==> config.mk <==
export PLATFORM = asap7
export DESIGN_NAME = mem_access_unit_flat
export DESIGN_NICKNAME = d
export VERILOG_FILES = /design/src/rtl/mem_access_unit_if.sv /design/src/rtl/mem_access_unit.sv /design/src/flat_wrapper.sv
export SDC_FILE = /design/constraint.sdc
export NUM_CORES = 1
export LEC_CHECK = 0
export BUFFER_PORTS_ARGS = -buffer_cell BUFx2_ASAP7_75t_R
export CAP_MARGIN = 20
export CORE_UTILIZATION = 53
export CORNER = WC
export CTS_CLUSTER_DIAMETER = 5
export DETAILED_ROUTE_END_ITERATION = 6
export GPL_TIMING_DRIVEN = 0
export HOLD_SLACK_MARGIN = 12.0
export PLACE_DENSITY = 0.85
export SLEW_MARGIN = 20
export SYNTH_ARGS = -nofsm -noshare
export SYNTH_HDL_FRONTEND = slang
export SYNTH_SLANG_ARGS = --single-unit
==> constraint.sdc <==
# times in ps, capacitances in fF
create_clock -name clk -period 490 [get_ports clk]
set_clock_uncertainty 10 [all_clocks]
set_input_delay 49 -clock clk [delete_from_list [all_inputs] [get_ports clk]]
set_output_delay 49 -clock clk [all_outputs]
set_load 5 [all_outputs]
==> src/rtl/mem_access_unit_if.sv <==
// mem_access_unit_if: external memory bus between the access unit and memory.
// Signals:
//   mem_req   - request, high for every cycle of an access
//   mem_wr    - write qualifier
//   mem_addr  - access address
//   mem_wdata - write data
//   mem_ack   - completion pulse from memory
//   mem_rdata - read data, valid with mem_ack
// Modports: master (access unit side), slave (memory side).
interface mem_access_unit_if #(
  parameter int ADDR_W = 16,
  parameter int DATA_W = 16
);
  logic              mem_req;
  logic              mem_wr;
  logic [ADDR_W-1:0] mem_addr;
  logic [DATA_W-1:0] mem_wdata;
  logic              mem_ack;
  logic [DATA_W-1:0] mem_rdata;
  modport master (output mem_req, mem_wr, mem_addr, mem_wdata, input mem_ack, mem_rdata);
  modport slave  (input mem_req, mem_wr, mem_addr, mem_wdata, output mem_ack, mem_rdata);
endinterface

==> src/rtl/mem_access_unit.sv <==
// mem_access_unit: stalls the datapath while one load/store runs on the external memory bus.
// Ports:
//   clk, rst           - clock (rising edge), asynchronous active-high reset
//   req_addr/req_wdata - address and store data from the datapath
//   req_re/req_we      - load / store request (both high: store, flagged as error)
//   stall              - holds PC and write-back while an access is pending
//   rdata/rdata_valid  - load result, valid during the single response cycle
//   err                - sticky error (conflicting request or memory timeout)
//   access_cnt         - completed accesses, wrapping
//   bus                - external memory bus (master side)
module mem_access_unit #(
  parameter int ADDR_W  = 16,
  parameter int DATA_W  = 16,
  parameter int TIMEOUT = 255
) (
  input  logic              clk,
  input  logic              rst,
  input  logic [ADDR_W-1:0] req_addr,
  input  logic [DATA_W-1:0] req_wdata,
  input  logic              req_re,
  input  logic              req_we,
  output logic              stall,
  output logic [DATA_W-1:0] rdata,
  output logic              rdata_valid,
  output logic              err,
  output logic [15:0]       access_cnt,
  mem_access_unit_if.master bus
);
  typedef enum logic [1:0] {IDLE, BUSY, RESP} state_t;
  // The counter leaves BUSY on the cycle it would step onto TIMEOUT.
  localparam logic [7:0] LAST = 8'(TIMEOUT - 1);
  state_t            state, nxt;
  logic [ADDR_W-1:0] addr_q;
  logic [DATA_W-1:0] wdata_q;
  logic              wr_q;
  logic [7:0]        wcnt;
  logic              start, busy, ack, tmo;
  always_comb begin
    start = (state == IDLE) && (req_re || req_we);
    busy  = state == BUSY;
    ack   = busy && bus.mem_ack;
    tmo   = busy && !bus.mem_ack && (wcnt == LAST);
    nxt   = start ? BUSY : (ack || tmo) ? RESP : (state == RESP) ? IDLE : state;
  end
  always_ff @(posedge clk or posedge rst)
    if (rst) state <= IDLE;
    else     state <= nxt;
  always_ff @(posedge clk or posedge rst) begin
    if (rst) begin
      addr_q     <= '0;
      wdata_q    <= '0;
      wr_q       <= 1'b0;
      wcnt       <= '0;
      rdata      <= '0;
      err        <= 1'b0;
      access_cnt <= '0;
    end else begin
      if (start) begin
        addr_q  <= req_addr;
        wdata_q <= req_wdata;
        wr_q    <= req_we;
        wcnt    <= '0;
        if (req_re && req_we) err <= 1'b1;
      end
      if (busy && !bus.mem_ack) wcnt <= wcnt + 8'd1;
      if (ack && !wr_q) rdata <= bus.mem_rdata;
      if (tmo) begin
        rdata <= '0;
        err   <= 1'b1;
      end
      if (ack || tmo) access_cnt <= access_cnt + 16'd1;
    end
  end
  // Bus outputs decode straight from state so an async reset drops them at once.
  assign stall         = start || busy;
  assign rdata_valid   = (state == RESP) && !wr_q;
  assign bus.mem_req   = busy;
  assign bus.mem_wr    = busy && wr_q;
  assign bus.mem_addr  = busy ? addr_q : '0;
  assign bus.mem_wdata = busy ? wdata_q : '0;
endmodule
==> src/flat_wrapper.sv <==
// flat-port wrapper written by rule: the top's interface ports become plain ports
module mem_access_unit_flat 
#(
  parameter int ADDR_W  = 16,
  parameter int DATA_W  = 16,
  parameter int TIMEOUT = 255
)
  (clk, rst, req_addr, req_wdata, req_re, req_we, stall, rdata, rdata_valid, err, access_cnt, bus_mem_req, bus_mem_wr, bus_mem_addr, bus_mem_wdata, bus_mem_ack, bus_mem_rdata);
  mem_access_unit_if #(.ADDR_W(ADDR_W), .DATA_W(DATA_W)) bus_i ();
  input  logic clk;
  input  logic rst;
  input  logic [ADDR_W-1:0] req_addr;
  input  logic [DATA_W-1:0] req_wdata;
  input  logic req_re;
  input  logic req_we;
  output logic stall;
  output logic [DATA_W-1:0] rdata;
  output logic rdata_valid;
  output logic err;
  output logic [15:0] access_cnt;
  output wire logic [$bits(bus_i.mem_req)-1:0] bus_mem_req;
  output wire logic [$bits(bus_i.mem_wr)-1:0] bus_mem_wr;
  output wire logic [$bits(bus_i.mem_addr)-1:0] bus_mem_addr;
  output wire logic [$bits(bus_i.mem_wdata)-1:0] bus_mem_wdata;
  input wire logic [$bits(bus_i.mem_ack)-1:0] bus_mem_ack;
  input wire logic [$bits(bus_i.mem_rdata)-1:0] bus_mem_rdata;
  assign bus_mem_req = bus_i.mem_req;
  assign bus_mem_wr = bus_i.mem_wr;
  assign bus_mem_addr = bus_i.mem_addr;
  assign bus_mem_wdata = bus_i.mem_wdata;
  assign bus_i.mem_ack = bus_mem_ack;
  assign bus_i.mem_rdata = bus_mem_rdata;
  mem_access_unit #(.ADDR_W(ADDR_W), .DATA_W(DATA_W), .TIMEOUT(TIMEOUT)) u_core (.clk(clk), .rst(rst), .req_addr(req_addr), .req_wdata(req_wdata), .req_re(req_re), .req_we(req_we), .stall(stall), .rdata(rdata), .rdata_valid(rdata_valid), .err(err), .access_cnt(access_cnt), .bus(bus_i));
endmodule
==> run_results.csv, run 1 <==
group,metric,value,unit
place,place_hpwl,870,microns
global_routing,gr-max-usage-layer,"M3",
worst_hold_path,holdCritPathClass,"input port to register",
status,violations,"negative setup slack",
yosys,ys_seq_area_frac,0.522,
clock_network,cts_buffers,9,
status,run_status,"complete, but fails checks",
yosys,synth_seq_cells,76,
yosys,synth_cell_types,26,
global_routing,grt_max_degree,29,
die,chipHeight,12.2,microns
route,final_antenna_net_count,0,
sta,fin_crit_sh,1.01,
yosys,syn_inst,372,
route,wl_per_cell,1.74,microns
power_and_ir_drop,power.leakage,753,nW
die,io_pins,122,
worst_setup_path,critical_path_arrival,552,ps
worst_hold_path,hold_start,"req_we",
power_and_ir_drop,power.total,0.856,mW
die,die_area,149,sq um
clock_network,clk_path_buf_depth,2,
global_routing,gr-usage-m2,0.209,
route,dr.pass1.iters,4,
global_routing,grt_pass1_wl,2080,microns
worst_setup_path,cp.required,545,ps
die,start_util,0.544,
route,drc,0,
sta,rsz0062_at_grt,"true",
route,routed_via_density,5.94,
yosys,ys_warn_count,1,
clock_network,cts_root_buf,"BUFx2",
route,wl_m4,122,microns
flow_run,cap_viol_max_count,0,
clock_network,clkLatencyLatePin,94,ps
route,wl_m3,704,microns
layout,antenna_cells,0,
worst_setup_path,path_class,"register to register",
sta,max-slew-margin-rel,0.684,
route,wl_m2,399,microns
worst_setup_path,end_kind,"register",
global_routing,gr-usage-m3,0.237,
global_routing,grt_pass1_vias,4468,
clock_network,cts_tree,"built",
clock_network,htree_levels,3,
place,port_buffers,121,
sta,setup_viol,1,
die,core_area,101,sq um
route,postRouteWirelength,1320,microns
place,pre_cts_ws,11.8,ps
clock_network,clk_pin_slew,49,ps
place,gp_congestion,0.539,
power_and_ir_drop,ir_worst_vdd,5.94,mV
global_routing,grt.total_usage,0.107,
die,die_x,12.2,microns
power_and_ir_drop,pwr_density_cell,10800,mW/mm^2
sta,setup_slack,-6.71,ps
sta,worstMarginPinSlew,101,ps
clock_network,cts_sinks,76,
yosys,avgSynthCellArea,0.148,sq um
route,num_vias,4512,
layout,nets,737,
worst_setup_path,crit_start,"u_core.state[1]",
global_routing,grtUsagem4,0.0270,
layout,syn_to_final_growth,43.4,%
sta,fmax,2.01,GHz
yosys,synth_area,55.1,sq um
layout,drive_above_1_share,0.512,
sta,period_needed,497,ps
sta,slew_viol_final,0,
die,rows,37,
worst_setup_path,r2r-start,"u_core.state[1]",
global_routing,grt_overflow,0,
worst_setup_path,worstPathMaxFanout,7,
route,drt_iter0_drc,119,
sta,final_hold_viol_count,0,
worst_setup_path,worstSetupStartpointType,"register",
## routing by layer
| metal | vias to the layer above | share of wire |
|---|---|---|
| M1 | 1712 | - |
| M2 | 2376 | 0.30 |
| M3 | 323 | 0.53 |
| M4 | 101 | 0.092 |
| M5 | 0 | 0.072 |
| M6 | 0 | 0 |
| M7 | - | 0 |
## registers in the layout (all words and copies together) (netlist names)
register and cells:
u_core.state 2, u_core.addr_q 16, u_core.rdata 16, u_core.wr_q 1, u_core.err 1, u_core.wdata_q 16, u_core.access_cnt 16, u_core.wcnt 8
## path summary, 6_finish.rpt
| kind | end | slack, ps | cells past startpoint |
|---|---|---|---|
| worst max-delay path | u_core.access_cnt[10] | -7 | 8 |
| worst min-delay path | u_core.err | 20 | 5 |
| worst max register to register | u_core.access_cnt[10] | -7 | 8 |
| worst min register to register | u_core.wcnt[5] | 86 | 1 |
| max in group asynchronous | u_core.state[1] | 279 | 7 |
| min in group asynchronous | u_core.rdata[4] | 41 | 5 |
## synth_stat cells
master       number  area, sq um
OAI21x1           8        0.933
INVx1            45         1.97
BUFx6f            1        0.146
AO21x1            9        0.787
OA21x2           37         3.78
NOR3x1            1        0.160
OR4x2             5        0.583
OR4x1             7        0.714
XNOR2x1           6         1.05
XNOR2x2           7         1.12
OA31x2            1        0.219
BUFx3             1       0.0875
BUFx2            32         2.33
OR2x2             4        0.350
TIEHIx1           1       0.0437
AND4x1            1        0.102
INVx2             1       0.0583
DFFASRHQNx1      76         28.8
NOR2x1           37         3.24
NAND2x1          53         4.64
AOI21x1           2        0.233
OA211x2          16         1.87
OR3x1            10        0.875
OR5x1             3        0.350
AND2x2            4        0.350
AND3x1            4        0.350
## through the flow
step | hold WS (ps) | std cells | setup TNS, ps | util | area, sq um
after floorplan | 49.6 | 447 | 0 | - | 58.4
after global placement | 79.4 | 642 | -2861 | 0.684 | 69.4
after detailed placement | 75.4 | 644 | 0 | 0.690 | 70.0
after CTS | 13.7 | 749 | -4.22 | 0.769 | 78.0
after global routing | 14.0 | 760 | -74.3 | 0.780 | 79.1
final | 19.6 | 760 | -6.71 | 0.780 | 79.1
## power breakdown
part	total [mW]	internal, mW	switching, mW
Clock	0.0636	0.0206	0.0430
Sequential	0.286	0.231	0.0546
Combinational	0.507	0.226	0.281
Total	0.856	0.477	0.378
## cells by family (layout without fill, tap and decap cells)
family | Yosys count | in the layout | share of synthesized area
xor+xnor | 13 | 13 | 0.0394
buf+inv | 80 | 319 | 0.0833
flops | 76 | 76 | 0.522
other cells | 1 | 76 | 0.000793
simple gates | 129 | 129 | 0.212
compound gates | 73 | 73 | 0.142
## repair_timing
action	CTS	global route
setup buffers	4	11
hold buffers	89	0
pin swaps	1	4
endpoints found under the setup margin	31	45
gates resized for setup	15	8
endpoints found under the hold margin	79	0
## layout make-up
type	count	area, sq um
clock buffers	13	0.948
flip-flops and latches	76	28.8
well taps	74	2.16
inverters	46	2.10
multi-input cells	215	21.8
fillers	449	22.3
tie cells	76	3.32
repair buffers	227	17.1
plain buffers	33	2.83
## placed cells by master, fill, tap and decap left out
master,instances
OR4x1,7
BUFx6f,5
OA211x2,16
DFFASRHQNx1,76
OA21x2,37
INVx2,1
BUFx2,257
BUFx12f,1
AND2x4,1
NAND2x1,52
BUFx3,7
NOR3x1,1
NOR2x1,37
BUFx4f,2
INVx1,43
NAND2x2,1
OR3x1,10
OAI21x1,8
INVx4,1
OR2x2,4
AOI21x1,2
XNOR2x2,7
TIEHIx1,76
AO21x1,9
OA31x2,1
XNOR2x1,6
AND2x2,3
AND4x1,1
OR4x2,5
BUFx16f,1
OR5x1,3
INVx3,1
AND3x1,4
## worst max-delay path, stage by stage, from the launching register on
cell and delay (ps):
DFFASRHQNx1 97, BUFx3 33, BUFx3 31, INVx3 16, OR4x1 78, OA31x2 62
BUFx6f 36, OR5x1 80, XNOR2x1 23
Note: power is estimated with default switching activity, not from simulation.
==> run 2, diff against run 1 <==
--- a/config.mk
+++ b/config.mk
@@ -13,7 +13,7 @@
 export DETAILED_ROUTE_END_ITERATION = 6
 export GPL_TIMING_DRIVEN = 0
 export HOLD_SLACK_MARGIN = 12.0
-export PLACE_DENSITY = 0.85
+export PLACE_DENSITY = 0.87
 export SLEW_MARGIN = 20
 export SYNTH_ARGS = -nofsm -noshare
 export SYNTH_HDL_FRONTEND = slang
==> run 2 against run 1 <==
  * Sequential cell count unchanged
  * Critical endpoint unchanged
  * Register-to-register slack better by 13 ps
  * Non-clock buffer count down 3
  * The flow now finishes without violations
==> run_results.csv, run 2 (synthesis gave the netlist of run 1 again) <==
group,metric,value,unit
clock_network,cts_root_buf,"BUFx2",
global_routing,grt_pass1_wl,2070,microns
route,postRouteWirelength,1310,microns
layout,nets,734,
power_and_ir_drop,pwr_density_cell,10900,mW/mm^2
sta,slew_viol_final,0,
sta,max-slew-margin-rel,0.516,
worst_setup_path,path_class,"register to register",
sta,worstMarginPinSlew,155,ps
route,drc,0,
route,final_antenna_net_count,0,
layout,syn_to_final_growth,43.9,%
global_routing,grt.total_usage,0.107,
sta,setup_viol,0,
sta,fin_crit_sh,0.988,
route,routed_via_density,6.11,
route,wl_per_cell,1.72,microns
worst_setup_path,end_kind,"register",
clock_network,clkLatencyLatePin,95,ps
route,dr.pass1.iters,6,
sta,fmax,2.07,GHz
worst_setup_path,r2r-start,"u_core.state[1]",
place,port_buffers,121,
layout,final_common_cell,"BUFx2",
die,rows,37,
worst_setup_path,cp.required,554,ps
die,die_x,12.2,microns
power_and_ir_drop,ir_worst_vdd,6.22,mV
status,run_status,"completed",
flow_run,cap_viol_max_count,0,
sta,rsz0062_at_grt,"true",
layout,antenna_cells,0,
die,core_area,101,sq um
worst_hold_path,holdCritPathClass,"input port to register",
worst_setup_path,worstPathMaxFanout,6,
worst_hold_path,hold_start,"req_re",
clock_network,cts_sinks,76,
power_and_ir_drop,power.leakage,762,nW
sta,tns,0,ps
die,die_area,149,sq um
global_routing,grt_pass1_vias,4451,
die,io_pins,122,
global_routing,grt_overflow,0,
place,place_hpwl,848,microns
place,postPlaceCellArea,70.0,sq um
clock_network,clk_pin_slew,52,ps
worst_setup_path,critical_path_arrival,548,ps
die,chipHeight,12.2,microns
clock_network,htree_levels,3,
worst_setup_path,worstSetupStartpointType,"register",
worst_setup_path,crit_start,"u_core.state[1]",
sta,period_needed,484,ps
route,drt_iter0_drc,111,
layout,final_cell_mix,"257 x BUFx2, 76 x DFFASRHQNx1, 76 x TIEHIx1, 52 x NAND2x1, 43 x INVx1",
clock_network,clk_path_buf_depth,2,
place,gp_congestion,0.554,
sta,final_hold_viol_count,0,
layout,stdcell_area,79.4,sq um
clock_network,cts_tree,"built",
layout,drive_above_1_share,0.513,
global_routing,grt_max_degree,32,
clock_network,cts_buffers,9,
die,start_util,0.544,
route,num_vias,4643,
run 2: path summary, 6_finish.rpt:
kind / to / cells past startpoint / slack (ps)
setup / recovery: u_core.access_cnt[10] / 8 / 6
max in group asynchronous: u_core.rdata[6] / 5 / 355
hold / removal: u_core.err / 5 / 19
hold reg to reg: u_core.wcnt[5] / 1 / 87
setup reg to reg: u_core.access_cnt[10] / 8 / 6
min in group asynchronous: u_core.wdata_q[9] / 5 / 23
run 2: final cells by class:
type,instances,area [sq um]
Buffer,33,2.99
Clock buffer,15,1.30
Clock inverter,1,0.0729
Fill cell,402,22.0
Inverter,46,2.08
Multi-Input combinational cell,215,21.8
Sequential cell,76,28.8
Tap cell,74,2.16
Tie cell,76,3.32
Timing Repair Buffer,224,16.9
run 2: what timing repair did:
item	CTS	global route
pin swaps	0	3
endpoints found under the setup margin	31	49
setup buffers	3	9
hold endpoints to repair	75	1
resized for setup	13	15
hold buffers	88	1
run 2: metrics by stage:
stage / setup WS (ps) / instances / utilization / hold slack [ps] / total power [mW]
floorplan: 34.8 / 447 / - / 49.6 / 0.648
global placement: -33.3 / 642 / 0.684 / 79.4 / 0.748
detailed placement: 13.0 / 644 / 0.690 / 72.4 / 0.754
CTS: 1.40 / 750 / 0.772 / 12.9 / 0.846
global route: -3.81 / 760 / 0.783 / 13.3 / 0.893
finish: 5.84 / 760 / 0.783 / 19.3 / 0.864
run 2: report_power, final:
group	switching (mW)	internal (mW)	total, mW
combinational	0.279	0.223	0.502
sequential	0.0538	0.231	0.285
clock	0.0448	0.0319	0.0767
run 2: per-layer routing:
metal,track usage,wire [microns]
M2,0.212,390
M3,0.245,699
M4,0.0182,126
M5,0.0470,90
M6,0,0
M7,0,0
run 2: critical path, cell delays in order, from the launching register on:
cell,delay (ps)
DFFASRHQNx1,99
BUFx3,37
BUFx3,32
INVx2,17
OR4x1,71
OA31x2,60
BUFx6f,36
OR5x1,78
XNOR2x1,20
==> run 3, diff against run 2 <==
--- a/config.mk
+++ b/config.mk
@@ -5,7 +5,7 @@
 export SDC_FILE = /design/constraint.sdc
 export NUM_CORES = 1
 export LEC_CHECK = 0
-export BUFFER_PORTS_ARGS = -buffer_cell BUFx2_ASAP7_75t_R
+export BUFFER_PORTS_ARGS = -buffer_cell BUFx3_ASAP7_75t_R
 export CAP_MARGIN = 20
 export CORE_UTILIZATION = 53
 export CORNER = WC
==> run 3 against run 2 <==
  * The flow now finishes with violations (negative setup slack)
  * Wire length up 23%
  * Largest cell class unchanged
  * Critical path type unchanged
  * Highest routed layer unchanged
  * Worst hold slack better by 1.3 ps
  * Final cell count up 4.6%
  * Setup slack worse by 9.6 ps
==> run_results.csv, run 3 (synthesis gave the netlist of run 1 again) <==
group,metric,value,unit
clock_network,cts_sinks,76,
layout,antenna_cells,0,
worst_hold_path,holdCritPathClass,"input port to register",
power_and_ir_drop,power.total,0.921,mW
power_and_ir_drop,ir_worst_vdd,6.17,mV
worst_setup_path,worstSetupStartpointType,"register",
die,chipHeight,12.2,microns
sta,slew_viol_final,0,
sta,hold_ws,20.6,ps
global_routing,grt.total_usage,0.114,
power_and_ir_drop,pwr-share-clk,0.092,
route,dr.pass1.iters,4,
global_routing,grt_pass1_vias,4581,
sta,rsz0062_at_grt,"true",
sta,period_needed,494,ps
global_routing,grt_pass1_wl,2170,microns
place,place_inst,644,
flow_run,cap_viol_max_count,0,
layout,nets,770,
die,die_area,149,sq um
clock_network,cts_tree,"built",
power_and_ir_drop,power.switching,0.403,mW
place,place_hpwl,890,microns
layout,instances_no_fill,795,
power_and_ir_drop,pwr-share-seq,0.313,
clock_network,clk_path_buf_depth,2,
sta,fmax,2.03,GHz
status,run_status,"complete, but fails checks",
worst_setup_path,critPathMaxStageDelay,119,ps
layout,final_common_cell,"BUFx2",
worst_setup_path,path_cells,"BUFx2, BUFx2, OR4x1, OA31x2, BUFx6f, OR3x1, XNOR2x2",
place,gp_congestion,0.555,
worst_setup_path,path_class,"register to register",
worst_setup_path,end_kind,"register",
status,violations,"negative setup slack",
route,wl_per_cell,2.03,microns
layout,syn_to_final_growth,52.1,%
sta,worstMarginPinSlew,164,ps
die,core_area,101,sq um
die,start_util,0.544,
route,drc,0,
worst_setup_path,cp.required,554,ps
power_and_ir_drop,pwr_density_cell,11000,mW/mm^2
die,rows,37,
sta,setup_slack,-3.80,ps
route,postRouteWirelength,1610,microns
layout,stdcell_area,83.9,sq um
worst_setup_path,cp_slowest_cell,"DFFASRHQNx1",
sta,setup_viol,3,
layout,drive_above_1_share,0.535,
layout,final_cell_mix,"167 x BUFx2, 123 x BUFx3, 76 x DFFASRHQNx1, 76 x TIEHIx1, 52 x NAND2x1",
sta,max-slew-margin-rel,0.486,
clock_network,cts_buffers,9,
die,die_x,12.2,microns
place,port_buffers,121,
sta,fin_crit_sh,1.01,
clock_network,clkLatencyLatePin,102,ps
global_routing,grt_overflow,0,
clock_network,htree_levels,3,
route,final_antenna_net_count,0,
sta,final_hold_viol_count,0,
worst_setup_path,worstPathMaxFanout,7,
route,drt_iter0_drc,147,
die,io_pins,122,
place,postPlaceCellArea,71.9,sq um
route,num_vias,5003,
power_and_ir_drop,p_comb_frac,0.595,
power_and_ir_drop,p_sw_frac,0.437,
layout,nFillCells,336,
power_and_ir_drop,p_int,0.518,mW
route,routed_via_density,6.29,
worst_setup_path,critical_path_arrival,558,ps
clock_network,cts_root_buf,"BUFx2",
global_routing,grt_max_degree,27,
power_and_ir_drop,power.leakage,865,nW
worst_setup_path,crit_top_cell,"BUFx2",
clock_network,clk_pin_slew,56,ps
run 3: changes by cell type in the layout (fill, tap and decap cells not counted), moves of 2 or more:
cell and change:
BUFx3 +121, BUFx6f -2, BUFx4f +3, BUFx2 -90
run 3: path summary, 6_finish.rpt:
path / startpoint / endpoint / slack, ps / cells after the start
max reg2reg: u_core.state[0] / u_core.access_cnt[5] / -4 / 7
min in group asynchronous: rst / u_core.wdata_q[9] / 36 / 6
min: req_wdata[5] / u_core.wdata_q[5] / 21 / 4
max: u_core.state[0] / u_core.access_cnt[5] / -4 / 7
max in group asynchronous: rst / u_core.rdata[2] / 341 / 6
min reg2reg: u_core.wcnt[5] / u_core.wcnt[5] / 88 / 1
run 3: timing repair:
action                                 4_1_cts  5_1_grt
pin swaps                                    3        4
endpoints found under the hold margin       89       55
hold buffers                                90       31
gates cloned                                 0        1
setup buffers                                7        9
setup endpoints to repair                   31       50
gates resized for setup                     13       11
run 3: power by group through the flow:
stage / Clock (mW) / Combinational (mW) / Sequential, mW
after floorplan: 0 / 0.364 / 0.284
after global placement: 0 / 0.487 / 0.289
after detailed placement: 0 / 0.494 / 0.290
after CTS: 0.0823 / 0.520 / 0.284
after global routing: 0.0889 / 0.566 / 0.292
final: 0.0845 / 0.548 / 0.289
run 3: layout make-up:
cell class	count	area [sq um]	area share
clock buffers	12	1.21	0.0144
flip-flops and latches	76	28.8	0.344
inverters	46	2.07	0.0247
clock inverters	3	0.233	0.00278
multi-input cells	215	21.8	0.260
tie cells	76	3.32	0.0396
plain buffers	32	2.84	0.0339
repair buffers	261	21.4	0.256
well taps	74	2.16	0.0257
run 3: critical path, delay by kind of cell, from the launching register on:
family	cells	cell delay, ps
compound gates	1	53
xor+xnor	1	46
buf+inv	3	113
flops	1	119
simple gates	2	126
run 3: metal layers:
metal | up-vias | share of wire | global-route usage | routed length [microns]
M7 | - | 0 | 0 | 0
M5 | 0 | 0.079 | 0.0564 | 127
M6 | 0 | 0 | 0 | 0
M1 | 1781 | - | - | -
M3 | 490 | 0.54 | 0.252 | 875
M2 | 2598 | 0.26 | 0.224 | 425
M4 | 134 | 0.11 | 0.0241 | 182
run 3: stage by stage:
step,worst slack (ps),utilization,TNS [ps]
floorplan,34.8,-,0
global placement,-34.5,0.702,-2378
detailed placement,8.75,0.708,0
CTS,0.0586,0.795,0
global route,-13.0,0.827,-302
finish,-3.80,0.827,-6.93
